==> config.mk <==
export PLATFORM = asap7
export DESIGN_NAME = alu_arbiter
export DESIGN_NICKNAME = d
export VERILOG_FILES = /design/src/rtl/alu_arbiter.sv
export SDC_FILE = /design/constraint.sdc
export NUM_CORES = 1
export LEC_CHECK = 0
export BUFFER_PORTS_ARGS = -buffer_cell BUFx4_ASAP7_75t_R
export CORE_MARGIN = 1.5
export CORE_UTILIZATION = 44
export CORNER = BC
export CTS_CLUSTER_SIZE = 28
export DETAILED_ROUTE_END_ITERATION = 7
export HOLD_SLACK_MARGIN = 12.0
export PLACE_DENSITY = 0.73
export SYNTH_ARGS = -nofsm -noshare
export SYNTH_HDL_FRONTEND = slang
export SYNTH_SLANG_ARGS = --single-unit
==> constraint.sdc <==
# times in ps, capacitances in fF
create_clock -name clk_i -period 300 [get_ports clk_i]
set_clock_uncertainty 10 [all_clocks]
set_input_delay 60 -clock clk_i [delete_from_list [all_inputs] [get_ports clk_i]]
set_output_delay 60 -clock clk_i [all_outputs]
set_load 1 [all_outputs]
==> src/rtl/alu_arbiter.sv <==
// Shares one Gumnut ALU between requester A and requester B over req/ack handshakes,
// keeping per-requester result and carry/zero flags. ALU_ARB_FIXED_PRIO_EN selects fixed A priority.
module alu_arbiter (
    input  logic       clk_i,
    input  logic       rst_i,
    input  logic       reqa_i,
    input  logic [3:0] opa_i,
    input  logic [7:0] rsa_i,
    input  logic [7:0] op2a_i,
    input  logic [2:0] counta_i,
    output logic       acka_o,
    output logic [7:0] resa_o,
    output logic       carrya_o,
    output logic       zeroa_o,
    input  logic       reqb_i,
    input  logic [3:0] opb_i,
    input  logic [7:0] rsb_i,
    input  logic [7:0] op2b_i,
    input  logic [2:0] countb_i,
    output logic       ackb_o,
    output logic [7:0] resb_o,
    output logic       carryb_o,
    output logic       zerob_o,
    output logic [7:0] alu_rs_o,
    output logic [7:0] alu_op2_o,
    output logic [3:0] alu_op_o,
    output logic       alu_carry_o,
    output logic [2:0] alu_count_o,
    input  logic [7:0] alu_res_i,
    input  logic       alu_carry_i,
    input  logic       alu_zero_i,
    output logic       busy_o
);

    localparam int unsigned DW = 8;
    localparam int unsigned OW = 4;
    localparam int unsigned CW = 3;
    localparam logic        SEL_A = 1'b0;
    localparam logic        SEL_B = 1'b1;

    typedef enum logic [1:0] {
        S_IDLE  = 2'd0,
        S_ISSUE = 2'd1,
        S_DONE  = 2'd2
    } state_t;

    state_t r_state;
    logic   r_win;
    logic   w_any_req;
    logic   w_grant_b;

    assign w_any_req = reqa_i | reqb_i;

`ifdef ALU_ARB_FIXED_PRIO_EN
    assign w_grant_b = reqb_i & ~reqa_i;
`else
    logic r_last_grant;
    // On a tie, grant whoever did not win last time.
    assign w_grant_b = reqb_i & (~reqa_i | (r_last_grant == SEL_A));
`endif

    always_ff @(posedge clk_i) begin
        if (rst_i) begin
            r_state     <= S_IDLE;
            r_win       <= SEL_A;
`ifndef ALU_ARB_FIXED_PRIO_EN
            r_last_grant <= SEL_B;
`endif
            acka_o      <= 1'b0;
            ackb_o      <= 1'b0;
            resa_o      <= '0;
            resb_o      <= '0;
            carrya_o    <= 1'b0;
            zeroa_o     <= 1'b0;
            carryb_o    <= 1'b0;
            zerob_o     <= 1'b0;
            alu_rs_o    <= '0;
            alu_op2_o   <= '0;
            alu_op_o    <= '0;
            alu_carry_o <= 1'b0;
            alu_count_o <= '0;
            busy_o      <= 1'b0;
        end else begin
            case (r_state)
                S_IDLE: begin
                    if (w_any_req) begin
                        r_win <= w_grant_b;
`ifndef ALU_ARB_FIXED_PRIO_EN
                        r_last_grant <= w_grant_b;
`endif
                        alu_op_o    <= w_grant_b ? OW'(opb_i)    : OW'(opa_i);
                        alu_rs_o    <= w_grant_b ? DW'(rsb_i)    : DW'(rsa_i);
                        alu_op2_o   <= w_grant_b ? DW'(op2b_i)   : DW'(op2a_i);
                        alu_count_o <= w_grant_b ? CW'(countb_i) : CW'(counta_i);
                        // Carry-in comes from the winner's own flag so carry chains stay per port.
                        alu_carry_o <= w_grant_b ? carryb_o : carrya_o;
                        busy_o      <= 1'b1;
                        r_state     <= S_ISSUE;
                    end
                end
                S_ISSUE: begin
                    if (r_win == SEL_B) begin
                        resb_o   <= alu_res_i;
                        carryb_o <= alu_carry_i;
                        zerob_o  <= alu_zero_i;
                        ackb_o   <= 1'b1;
                    end else begin
                        resa_o   <= alu_res_i;
                        carrya_o <= alu_carry_i;
                        zeroa_o  <= alu_zero_i;
                        acka_o   <= 1'b1;
                    end
                    r_state <= S_DONE;
                end
                S_DONE: begin
                    acka_o  <= 1'b0;
                    ackb_o  <= 1'b0;
                    busy_o  <= 1'b0;
                    r_state <= S_IDLE;
                end
                default: begin
                    acka_o  <= 1'b0;
                    ackb_o  <= 1'b0;
                    busy_o  <= 1'b0;
                    r_state <= S_IDLE;
                end
            endcase
        end
    end

endmodule
### Word-level counts from Yosys, hierarchy flattened

Cells that the tools add are included.
Widths: inputs -> output; s select.

| operators by class | value |
|---|---|
| mux-type cells | 13 |
| equality and inequality tests | 4 |
| reductions and logical operators | 7 |
| bitwise logic cells | 8 |

Operator list:

| kind | number |
|---|---|
| $mux 8 | 2 |
| $reduce_and 2->1 | 6 |
| $ne 2x2->1 const B | 3 |
| $pmux 1 s2 | 3 |
| $not 1->1 | 5 |
| $mux 1 | 4 |
| $mux 4 | 1 |
| $pmux 2 s2 | 1 |
| $mux 3 | 1 |
| $eq 2x1->1 const B | 1 |
| $logic_not 2->1 | 1 |
| $mux 2 | 1 |
| $or 1x1->1 | 2 |
| $and 1x1->1 | 1 |

| storage, ports and cells | value |
|---|---|
| logic and storage cells | 49 |
| bits in registers | 51 |
| output and inout port bits | 47 |
| input port bits | 60 |

### Longest topological paths before layout

| logic depth | value |
|---|---|
| word-level depth | 4 |
| gate-level depth with buffers | 6 |
| depth with buffers taken out | 4 |

### Worst setup path before layout

Ideal clock, no wire load.

| timing | value |
|---|---|
| path type | input -> register |
| start point | in reqb_i |
| end point | reg alu_count_o[0] |
| arrival | 152.7 ps |
| slack | 122.3 ps |
| path buffers | 3 |
| cell stages on the path | 6 |
| required time | 275.0 ps |
| library setup time | 15.0 ps |
| path through | BUFx6f > OA211x2 > BUFx6f > BUFx12f > OA21x2 > OA21x2 |

| between the ends | value |
|---|---|
| cells in the longest elaborated chain, start to end | 2 |
| elaborated cells between the ends (all ways) | 4 |
| classes of those cells | 1 x mux; 2 x bitwise; 1 x reduce/logical |

Ends and longest elaborated chain:

| element | RTL line | RTL |
|---|---|---|
| start, declared | 15 | `input logic reqb_i,` |
| $and 1x1->1 or $or 1x1->1 (tied branches) | 59, 52 |  |
| $mux 3 or $reduce_and 2->1 (tied branches) | -- |  |
| end signal, assigned | 94 | `alu_count_o <= w_grant_b ? CW'(countb_i) : CW'(counta_i);` |
| end, declared | 28 | `output logic [2:0] alu_count_o,` |

Parallel ways exist; a longest one is shown, timed or not.
A chain may end at the register's enable or synchronous reset.

### Final worst setup path

| timing | value |
|---|---|
| start point | reg r_state[1] |
| end point | reg resb_o[1] |

| between the ends | value |
|---|---|
| cells in the longest elaborated chain, start to end | 2 |

Ends and longest elaborated chain:

| element | RTL line | RTL |
|---|---|---|
| start, declared | 47 | `state_t r_state;` |
| start signal, assigned | 64 | `r_state <= S_IDLE;` |
| start signal, assigned | 98 | `r_state <= S_ISSUE;` |
| start signal, assigned | 113 | `r_state <= S_DONE;` |
| $eq 2x1->1 | 84 | `case (r_state)` |
| $reduce_and 2->1 (no source line) | -- |  |
| end signal, assigned | 103 | `resb_o <= alu_res_i;` |
| end, declared | 21 | `output logic [7:0] resb_o,` |

Every way passes these cells.

==> run summary <==
Routed Antenna Nets = 0
TritonCTS clock tree = built
GR Overflow Total = 0
Endpoints failing setup = 0
Async SR Flop Fraction = 0%
Reg2reg path depth = 4
Worst slew margin = 58.1%
Hold Path Stages = 2
Starting Density = 45.9%
Crit path DAT = 226 ps
WL per Instance = 1.82 um
Worst reg2reg endpoint = resb_o[1]
Fmax = 4920 MHz
First-pass GRT wire length = 1270 um
Fin util = 60.7%
Maximum VDD drop = 4140 uV
#FFs+latches synth = 51
Leak = 29.3 nW
Row count = 32
DR vias = 2748
Hpwl dp = 605 um
CP Max Fanout = 21
M4 WL = 89 um
Final Hold Fails = 0
Hold_sp = rst_i
Final wirelength = 798 um
Die Wd = 12.0 um
# port buffers = 106
Area post-placement = 46.0 um2
Area fraction in compound gates after synthesis = 36.5%
Yosys top cell area share = 41.9%
Largest family of logic cells by synthesized area = compound AO/OA/AOI/OAI gates
Ports = 107
DR WL M3 = 341 um
DR iter-0 viols = 74
H-tree depth = 2
Post-CTS sizing = 0
Critical Path RT = 323 ps
DRC = 0
Syn Nets = 343
Power Density = 13900 nW/um2
Layout area overhead = 32.3%
Synth warn = 1
Worst Hold End = acka_o
Launch point of the critical path = r_state[1]
Setup WS pre-CTS = 53.9 ps
Core box area = 77.4 um2
Setup TNS = 0 ps
Synth cell types = 20
Postcts setup bufs = 0
Critical path class = flip-flop to flip-flop
Startpoint types = flip-flop
Final critical-path share of the clock period = 67.8%
Reg clk slew, reported paths = 35 ps
M2 wire length = 300 um
Fin crit period = 203 ps
R2R setup slack = 97 ps
Tot Pwr = 655 uW
Full die area = 144 um2
Clk sinks = 51
Final setup margin = 96.7 ps
Avg Inst Size Synth = 0.126 um2
Area of the mapped netlist = 35.5 um2
Top FF cell, synth = DFFHQNx1
Worst slew pin tran = 134 ps
Cells after Synth = 283
Area leader, netlist = DFFHQNx1
Nets = 434
Post-synthesis xor/xnor area fraction = 0%
Ranking of synthesized cells by area = DFFHQNx1 42%, OA211x2 15%, OA21x2 15%
Slew Viols, Final = 0
Die Height = 12.0 um
Max Cap Viol = 0
Critical path endpoint category = flip-flop
Status = completed
Via/cell ratio = 6.26
Layout cell share with drive strength beyond 1 = 57.9%
Antenna diodes = 0
Reg2reg start = r_state[1]
Filler instances = 444
Simple-gate area share of the yosys netlist = 8.04%
Root Driver = BUFx2
DRT Pass-1 Iters = 4
Clk Latency, worst-skew pair = 42 ps
Unrepaired setup endpoints after global routing = no
GR Util All Layers = 6.64%
Largest net degree at the start of global routing = 33
Design area = 47.0 um2
CTS Buf Count = 5
Post-synthesis sequential area ratio = 41.9%
Via count of the first global-routing pass = 2649
GP Congestion = 0.524
Fraction of the mapped netlist area in adder cells = 0%
Worst min-delay path category = input pin to flip-flop
CTS max path bufs = 2
Cts hold-fix bufs = 0
[area by class of cell]
class	count	area, um2	area share (%)
Tap cell	64	1.87	3.97
Clock inverter	1	0.102	0.217
Sequential cell	51	14.9	31.6
Timing Repair Buffer	109	11.1	23.7
Multi-Input combinational cell	155	15.8	33.7
Clock buffer	7	0.919	1.95
Inverter	52	2.29	4.87
[critical path, stage by stage (launching register included)]
cell and delay (ps):
DFFHQNx1 50, INVx1 18, OR3x1 66, NAND2x1 20, OA211x2 22
[layout by cell type (no fill, tap or decap), drive strengths merged]
cell,count
OR2,1
INV,53
BUF,116
AOI211,1
OA21,51
OA211,45
AND2,2
OAI21,2
DFFHQN,51
NOR2,5
AO21,24
AND3,1
OR3,3
NAND2,20
[state kept, by name, summed over array words and instances, names as in the netlist]
| name | flops |
|---|---|
| busy_o | 1 |
| ackb_o | 1 |
| carrya_o | 1 |
| r_win | 1 |
| alu_count_o | 3 |
| alu_rs_o | 8 |
| zeroa_o | 1 |
| acka_o | 1 |
| alu_op2_o | 8 |
| r_last_grant | 1 |
| carryb_o | 1 |
| resa_o | 8 |
| alu_op_o | 4 |
| alu_carry_o | 1 |
| resb_o | 8 |
| r_state | 2 |
| zerob_o | 1 |
[Yosys cell counts (2+ instances only)]
master,instances
NOR2x1,5
INVx1,51
OR3x1,3
OA211x2,45
BUFx2,13
OAI21x1,2
BUFx3,6
NAND2x1,20
AO21x1,24
BUFx12f,2
BUFx6f,3
DFFHQNx1,51
OA21x2,51
[stage by stage]
stage / instances / hold slack, ps
finish: 439 / 19.2
detailed placement: 431 / 33.2
global route: 439 / 15.1
CTS: 439 / 18.1
global placement: 431 / 33.8
floorplan: 283 / 30.2
[where the power goes]
part | total (mW) | internal [mW] | switching, mW
sequential | 0.300 | 0.289 | 0.0109
clock | 0.165 | 0.0786 | 0.0861
combinational | 0.191 | 0.117 | 0.0732
total | 0.655 | 0.485 | 0.170
[per-layer routing]
layer / global-route usage, % / vias to the layer above
M4: 3.16 / 68
M1: - / 1126
M7: 0 / -
M2: 14.1 / 1369
M3: 12.0 / 183
M5: 3.42 / 2
M6: 0 / 0
[kinds of logic after synthesis]
kind of cell    after synthesis
buf+inv                      77
simple gates                 32
flops                        51
compound gates              123
[how the worst max path moves through the flow]
stage / cells past startpoint / end / slack, ps
after CTS: 4 / resa_o[3] / 99
after global routing: 4 / resa_o[3] / 89
after floorplan: 6 / alu_count_o[0] / 122
after detailed placement: 5 / alu_carry_o / 54
after global placement: 5 / alu_carry_o / 56
final: 4 / resb_o[1] / 97
No activity file was read; power rests on OpenSTA's default activity.
